`src/rtl/peak_window_ctrl_if.sv`:
```
// rtl/peak_window_ctrl_if.sv - sample stream and window result port bundle for peak_window_ctrl
interface peak_window_ctrl_if #(
    parameter int DATA_WIDTH   = 32,
    parameter int SAMPLE_WIDTH = 16
);
    logic [DATA_WIDTH-1:0]     s_axis_tdata;
    logic                      s_axis_tvalid;
    logic                      s_axis_tlast;
    logic                      s_axis_tready;
    logic                      m_res_valid;
    logic                      m_res_ready;
    logic [4*SAMPLE_WIDTH-1:0] m_res_max;
    logic [1:0]                m_res_chan;

    modport master (
        output s_axis_tdata, s_axis_tvalid, s_axis_tlast, m_res_ready,
        input  s_axis_tready, m_res_valid, m_res_max, m_res_chan
    );

    modport slave (
        input  s_axis_tdata, s_axis_tvalid, s_axis_tlast, m_res_ready,
        output s_axis_tready, m_res_valid, m_res_max, m_res_chan
    );
endinterface

```
`src/rtl/peak_window_ctrl.sv`:
```
// rtl/peak_window_ctrl.sv - per-window 4-channel peak tracker on a two-beat frame stream
// Optional magnitude mode selected by defining PEAK_ABS_EN.
module peak_window_ctrl #(
    parameter int C_S_AXIS_TDATA_WIDTH = 32,
    parameter int SAMPLE_WIDTH         = 16,
    parameter int WINDOW_FRAMES        = 500
) (
    input  logic              s_axis_aclk,
    input  logic              s_axis_areset,
    peak_window_ctrl_if.slave bus,
    input  logic              arm,
    input  logic              continuous,
    input  logic              abort,
    output logic              busy,
    output logic              err_misalign
);
    localparam int SW = SAMPLE_WIDTH;
    localparam logic [23:0] LAST_CNT = 24'(WINDOW_FRAMES);
`ifdef PEAK_ABS_EN
    localparam logic signed [SW-1:0] ACC_INIT = '0;
`else
    localparam logic signed [SW-1:0] ACC_INIT = {1'b1, {(SW-1){1'b0}}};
`endif

    typedef enum logic [1:0] {IDLE, SYNC, ACCUM, REPORT} state_t;

    function automatic logic signed [SW-1:0] cond(input logic signed [SW-1:0] x);
`ifdef PEAK_ABS_EN
        // The most negative code has no positive twin, so it saturates.
        if (x == {1'b1, {(SW-1){1'b0}}})
            cond = {1'b0, {(SW-1){1'b1}}};
        else if (x < 0)
            cond = -x;
        else
            cond = x;
`else
        cond = x;
`endif
    endfunction

    state_t                  state;
    logic                    phase;       // 0 = expecting beat A, 1 = expecting beat B
    logic                    rdy_q;
    logic [23:0]             frame_cnt;
    logic signed [SW-1:0]    acc [4];

    logic                    beat, beat_a, beat_b, bad_last, bad_first, phase_next;
    logic                    handshake, clear_win;
    logic [23:0]             cnt_inc;
    logic signed [SW-1:0]    lo, hi, best_val;
    logic [1:0]              best_chan;

    assign bus.s_axis_tready = rdy_q && (state != REPORT);
    assign busy              = (state != IDLE);

    assign beat      = bus.s_axis_tvalid && bus.s_axis_tready;
    assign beat_a    = beat && !bus.s_axis_tlast;
    assign beat_b    = beat && bus.s_axis_tlast && phase;
    assign bad_last  = beat && bus.s_axis_tlast && !phase;
    assign bad_first = beat && !bus.s_axis_tlast && phase;
    assign phase_next = beat_a ? 1'b1 : (beat_b ? 1'b0 : phase);

    assign lo      = cond(bus.s_axis_tdata[SW-1:0]);
    assign hi      = cond(bus.s_axis_tdata[C_S_AXIS_TDATA_WIDTH-1:SW]);
    assign cnt_inc = frame_cnt + 24'd1;

    assign handshake = (state == REPORT) && bus.m_res_valid && bus.m_res_ready;
    assign clear_win = handshake || (abort && state != IDLE);

    // Strict greater-than scan keeps the lowest index on ties.
    always_comb begin
        best_chan = 2'd0;
        best_val  = acc[0];
        for (int i = 1; i < 4; i++) begin
            if (acc[i] > best_val) begin
                best_val  = acc[i];
                best_chan = 2'(i);
            end
        end
    end

    always_ff @(posedge s_axis_aclk) begin
        if (s_axis_areset) begin
            state           <= IDLE;
            phase           <= 1'b0;
            rdy_q           <= 1'b0;
            frame_cnt       <= '0;
            for (int i = 0; i < 4; i++) acc[i] <= ACC_INIT;
            bus.m_res_valid <= 1'b0;
            bus.m_res_max   <= '0;
            bus.m_res_chan  <= 2'd0;
            err_misalign    <= 1'b0;
        end else begin
            rdy_q <= 1'b1;
            phase <= phase_next;

            if (bad_last || bad_first)
                err_misalign <= 1'b1;
            else if (arm && !abort && state == IDLE)
                err_misalign <= 1'b0;

            if (clear_win) begin
                frame_cnt <= '0;
                for (int i = 0; i < 4; i++) acc[i] <= ACC_INIT;
            end else if (state == ACCUM) begin
                if (beat_a) begin
                    if (lo > acc[0]) acc[0] <= lo;
                    if (hi > acc[1]) acc[1] <= hi;
                end
                if (beat_b) begin
                    if (lo > acc[2]) acc[2] <= lo;
                    if (hi > acc[3]) acc[3] <= hi;
                    frame_cnt <= cnt_inc;
                end
            end

            case (state)
                IDLE: begin
                    // Skip SYNC when this cycle already leaves us at a frame boundary.
                    if (arm && !abort)
                        state <= phase_next ? SYNC : ACCUM;
                end
                SYNC: begin
                    if (abort)
                        state <= IDLE;
                    else if (beat && bus.s_axis_tlast)
                        state <= ACCUM;
                end
                ACCUM: begin
                    if (abort)
                        state <= IDLE;
                    else if (beat_b && cnt_inc == LAST_CNT)
                        state <= REPORT;
                end
                REPORT: begin
                    if (handshake) begin
                        bus.m_res_valid <= 1'b0;
                        state <= (continuous && !abort) ? ACCUM : IDLE;
                    end else if (abort) begin
                        bus.m_res_valid <= 1'b0;
                        state <= IDLE;
                    end else if (!bus.m_res_valid) begin
                        bus.m_res_max   <= {acc[3], acc[2], acc[1], acc[0]};
                        bus.m_res_chan  <= best_chan;
                        bus.m_res_valid <= 1'b1;
                    end
                end
                default: state <= IDLE;
            endcase
        end
    end
endmodule
```
`src/flat_wrapper.sv`:
```
// flat-port wrapper written by rule: the top's interface ports become plain ports
module peak_window_ctrl_flat 
#(
    parameter int C_S_AXIS_TDATA_WIDTH = 32,
    parameter int SAMPLE_WIDTH         = 16,
    parameter int WINDOW_FRAMES        = 500
)
  (s_axis_aclk, s_axis_areset, arm, continuous, abort, busy, err_misalign, bus_s_axis_tdata, bus_s_axis_tvalid, bus_s_axis_tlast, bus_m_res_ready, bus_s_axis_tready, bus_m_res_valid, bus_m_res_max, bus_m_res_chan);
  peak_window_ctrl_if #(.SAMPLE_WIDTH(SAMPLE_WIDTH)) bus_i ();
  input  logic s_axis_aclk;
  input  logic s_axis_areset;
  input  logic arm;
  input  logic continuous;
  input  logic abort;
  output logic busy;
  output logic err_misalign;
  input wire logic [$bits(bus_i.s_axis_tdata)-1:0] bus_s_axis_tdata;
  input wire logic [$bits(bus_i.s_axis_tvalid)-1:0] bus_s_axis_tvalid;
  input wire logic [$bits(bus_i.s_axis_tlast)-1:0] bus_s_axis_tlast;
  input wire logic [$bits(bus_i.m_res_ready)-1:0] bus_m_res_ready;
  output wire logic [$bits(bus_i.s_axis_tready)-1:0] bus_s_axis_tready;
  output wire logic [$bits(bus_i.m_res_valid)-1:0] bus_m_res_valid;
  output wire logic [$bits(bus_i.m_res_max)-1:0] bus_m_res_max;
  output wire logic [$bits(bus_i.m_res_chan)-1:0] bus_m_res_chan;
  assign bus_i.s_axis_tdata = bus_s_axis_tdata;
  assign bus_i.s_axis_tvalid = bus_s_axis_tvalid;
  assign bus_i.s_axis_tlast = bus_s_axis_tlast;
  assign bus_i.m_res_ready = bus_m_res_ready;
  assign bus_s_axis_tready = bus_i.s_axis_tready;
  assign bus_m_res_valid = bus_i.m_res_valid;
  assign bus_m_res_max = bus_i.m_res_max;
  assign bus_m_res_chan = bus_i.m_res_chan;
  peak_window_ctrl #(.C_S_AXIS_TDATA_WIDTH(C_S_AXIS_TDATA_WIDTH), .SAMPLE_WIDTH(SAMPLE_WIDTH), .WINDOW_FRAMES(WINDOW_FRAMES)) u_core (.s_axis_aclk(s_axis_aclk), .s_axis_areset(s_axis_areset), .bus(bus_i), .arm(arm), .continuous(continuous), .abort(abort), .busy(busy), .err_misalign(err_misalign));
endmodule
```
`config.mk`:
```
export PLATFORM = ihp-sg13g2
export DESIGN_NAME = peak_window_ctrl_flat
export DESIGN_NICKNAME = d
export VERILOG_FILES = /design/src/rtl/peak_window_ctrl_if.sv /design/src/rtl/peak_window_ctrl.sv /design/src/flat_wrapper.sv
export SDC_FILE = /design/constraint.sdc
export NUM_CORES = 1
export LEC_CHECK = 0
export BUFFER_PORTS_ARGS = -buffer_cell sg13g2_buf_2
export CAP_MARGIN = 10
export CORE_AREA = 20 20 204 207
export CTS_CLUSTER_SIZE = 7
export DETAILED_ROUTE_END_ITERATION = 12
export DIE_AREA = 0 0 224 227
export GPL_ROUTABILITY_DRIVEN = 0
export PLACE_DENSITY = 0.88
export SLEW_MARGIN = 10
export SYNTH_ARGS = -nofsm -noshare
export SYNTH_HDL_FRONTEND = slang
export SYNTH_SLANG_ARGS = --single-unit
```
`constraint.sdc`:
```
create_clock -name s_axis_aclk -period 7.6 [get_ports s_axis_aclk]
set_input_delay 1.14 -clock s_axis_aclk [delete_from_list [all_inputs] [get_ports s_axis_aclk]]
set_output_delay 1.14 -clock s_axis_aclk [all_outputs]
set_load 0.03 [all_outputs]
```
==> flow_metrics.py <==
metrics = {
    "sta": {
        "finalSetupTns_ns": 0,
        "whs_ns": 0.293,
        "max_slew_margin_pct": 76.0,
        "worstMarginPinSlew_ns": 0.601,
        "drv_fanout": 1,
        "drv_slew": 0,
        "setup_viol": 0,
        "layout_setup_ws_ns": 3.28,
        "rsz0062_at_grt": "no",
        "final.period_utilization_pct": 56.8,
        "skew_ns": 0.0230,
        "hold_viol": 0,
        "min_period_ns": 4.32,
        "fmax_mhz": 231,
    },
    "drt": {
        "post-route-drc-count": 0,
        "firstDrtPassIters": 5,
        "wl_mm": 47.6,
        "wl_metal2_mm": 22.6,
        "wl_per_cell_um": 27.6,
        "vias": 11200,
        "drtIter0Drc": 829,
        "drt-vias-per-instance": 6.48,
        "ant_nets": 0,
        "wl_metal3_mm": 20.1,
        "routed-wl-metal4_mm": 4.75,
    },
    "power": {
        "pwr_density_cell_nw_per_um2": 100,
        "leakage_nw": 752,
        "peakVddDrop_mv": 1.42,
        "power.total_mw": 2.34,
    },
    "yosys": {
        "ys_seq_area_share_pct": 38.4,
        "ys_types": 39,
        "synth-compound-area-share_pct": 14.6,
        "synth_warnings": 1,
        "synthCells": 1465,
        "synthSimpleGateAreaFrac_pct": 26.7,
        "ys.flop_type": "dfrbpq_1",
        "synth_comb_area_leader": "simple AND/OR/NAND/NOR gates",
        "ys_ff_latch": 160,
        "yosysMostFrequentCell": "nand2_1",
        "syn_area_um2": 20400,
        "synth_mux_area_share_pct": 6.34,
        "yosys.area.top_type": "dfrbpq_1",
        "yosys-top-cells-count": "211 x nand2_1, 160 x dfrbpq_1, 131 x nor2_1",
        "synth.top_cell.area_share_pct": 38.4,
        "syn_area_per_cell_um2": 13.9,
        "ys_top_cells_by_area": "dfrbpq_1 38%, nand2_1 7.5%, mux2_1 6.0%, a21oi_1 5.5%, nor2_1 4.7%",
        "synth_xor_area_share_pct": 5.12,
    },
    "clocking": {
        "post-cts-setup-buffer-count": 0,
        "cts_hold_buf": 0,
        "clock_sink_count": 160,
        "path_clk_slew_ns": 0.03,
        "cts_buffers": 49,
        "ctsResizeCount": 0,
        "ctsRootBufferMaster": "buf_8",
        "clk_latency_ns": 0.38,
        "cts_tree": "done",
        "clock_path_buffers": 3,
        "cts_max_level": 5,
    },
    "placed_design": {
        "dp_hpwl_mm": 37.7,
        "io_buffers": 109,
        "post-place-ws_ns": 3.40,
        "dpl_cell_area_um2": 21900,
        "dpl.cell_count": 1674,
    },
    "floorplanning": {
        "num_rows": 48,
        "core_area_um2": 33400,
        "fp.dieW_um": 224,
        "die_area_um2": 50800,
        "start_util_pct": 61.2,
        "tap_cells": 0,
        "num_io_pins": 110,
        "die_y_um": 227,
    },
    "setup_path": {
        "path_cells": "nand2b_1, nand4_1, or4_1, or4_1, a221oi_1, buf_1, buf_1, buf_1, mux2_1, a221oi_1, nand3b_1, a21o_2, buf_1, buf_1, and4_1, nor3_1, and4_1, nand3b_1, nor4_1, nor4_1, nor3_2",
        "crit_top_cell": "buf_1",
        "r2r_slack_ns": 3.28,
        "crit_required_ns": 7.85,
        "endpoint_kind": "register",
        "critPathBufInv": 5,
        "r2r_start": "u_core.acc[1][14]",
        "critPathKind": "reg -> reg",
        "arrival_ns": 4.57,
        "startpoint": "u_core.acc[1][14]",
        "ff2ff_path_depth": 21,
        "critical-path-max-stage-delay_ns": 0.43,
        "r2r_end": "u_core.bus.m_res_chan[1]",
        "critPathTopFamily": "simple AND/OR/NAND/NOR gates",
        "critPathLaunchType": "register",
        "critPathMaxFanout": 8,
        "cp_slowest_cell": "a221oi_1",
    },
    "final_layout": {
        "final_area_um2": 23400,
        "instances_no_fill": 1723,
        "area_growth_pct": 14.6,
        "fin_util_pct": 70.2,
        "nNetsFinal": 1765,
        "num_antenna_cells": 0,
        "drive_above_1_share_pct": 10.2,
    },
    "worst_hold_path": {
        "hold_end": "u_core.bus.m_res_max[56]",
        "holdPathStages": 2,
        "hold_start": "u_core.bus.m_res_max[56]",
        "hold_class": "reg -> reg",
    },
    "global_routing": {
        "grt_max_degree": 17,
        "grt_pass1_vias": 10700,
        "antenna_found_initial": 0,
        "grt_use_total_pct": 12.3,
        "overflow": 0,
        "grt_pass1_wl_mm": 73.3,
    },
    "outcome": {
        "outcome": "finished, violations left",
        "violations": "fanout limit",
    },
    "job": {
        "drv_cap": 0,
    },
}
layer usage:
layer	share of wire, %	track usage (%)
Metal4	10	1.48
Metal2	48	31.0
Metal5	0.33	0
Metal3	42	18.4
sequential cells by signal, indices dropped and copies added, names as in the netlist:
signal and flops:
u_core.err_misalign 1, u_core.bus.m_res_max 64, u_core.bus.m_res_valid 1, u_core.rdy_q 1
u_core.acc 64, u_core.phase 1, u_core.state 2, u_core.frame_cnt 24
u_core.bus.m_res_chan 2
cells in the final DEF, fill, tap and decap left out, drive strengths merged, types with 28 or more instances in the layout:
| master | instances |
|---|---|
| xnor2 | 30 |
| a22oi | 44 |
| nor4 | 29 |
| xor2 | 42 |
| tiehi | 160 |
| nor2b | 34 |
| buf | 244 |
| nand3 | 29 |
| inv | 92 |
| a221oi | 28 |
| a21oi | 128 |
| nand2b | 54 |
| nand2 | 213 |
| o21ai | 73 |
| nor2 | 132 |
| dfrbpq | 160 |
| mux2 | 71 |
| nor3 | 36 |
| nand4 | 32 |
cells by family (layout without fill, tap and decap cells):
group	after synthesis	count (layout)
muxes	71	71
xor gates and xnor gates	72	72
AOI/OAI and AO/OA	293	293
and+or+nand+nor	631	631
buffers and inverters	237	336
DFF	160	160
other	1	160
report_power, final:
group          switching [mW]  total, mW  internal, mW
clock                   0.285      0.909         0.624
combinational           0.174      0.282         0.108
sequential            0.00451       1.15          1.14
cell type report:
cell class,instances,area [um2]
Clock buffer,49,1500
Inverter,92,501
Fill cell,1614,9950
Sequential cell,160,7840
Timing Repair Buffer,195,1610
Tie cell,160,1160
Multi-Input combinational cell,1067,10800
how the worst max path moves through the flow:
stage | slack [ns] | depth (start not counted) | end
2_1_floorplan | 4.32 | 19 | u_core.acc[2][9]
3_3_place_gp | 3.58 | 21 | u_core.bus.m_res_chan[0]
3_5_place_dp | 3.40 | 21 | u_core.bus.m_res_chan[1]
4_1_cts | 3.45 | 21 | u_core.bus.m_res_chan[1]
5_1_grt | 3.11 | 21 | u_core.bus.m_res_chan[1]
6_report | 3.28 | 21 | u_core.bus.m_res_chan[1]
worst reg2reg max path, stage delays in order (launching register included):
cell and delay, ns:
dfrbpq_1 0.29, nand2b_1 0.13, nand4_1 0.17, or4_1 0.26, or4_1 0.21, a221oi_1 0.43
buf_1 0.29, buf_1 0.18, buf_1 0.20, mux2_1 0.23, a221oi_1 0.16, nand3b_1 0.18
a21o_2 0.22, buf_1 0.16, buf_1 0.16, and4_1 0.12, nor3_1 0.10, and4_1 0.22
nand3b_1 0.10, nor4_1 0.18, nor4_1 0.11, nor3_2 0.10
Note: power is estimated with default switching activity, not from simulation.
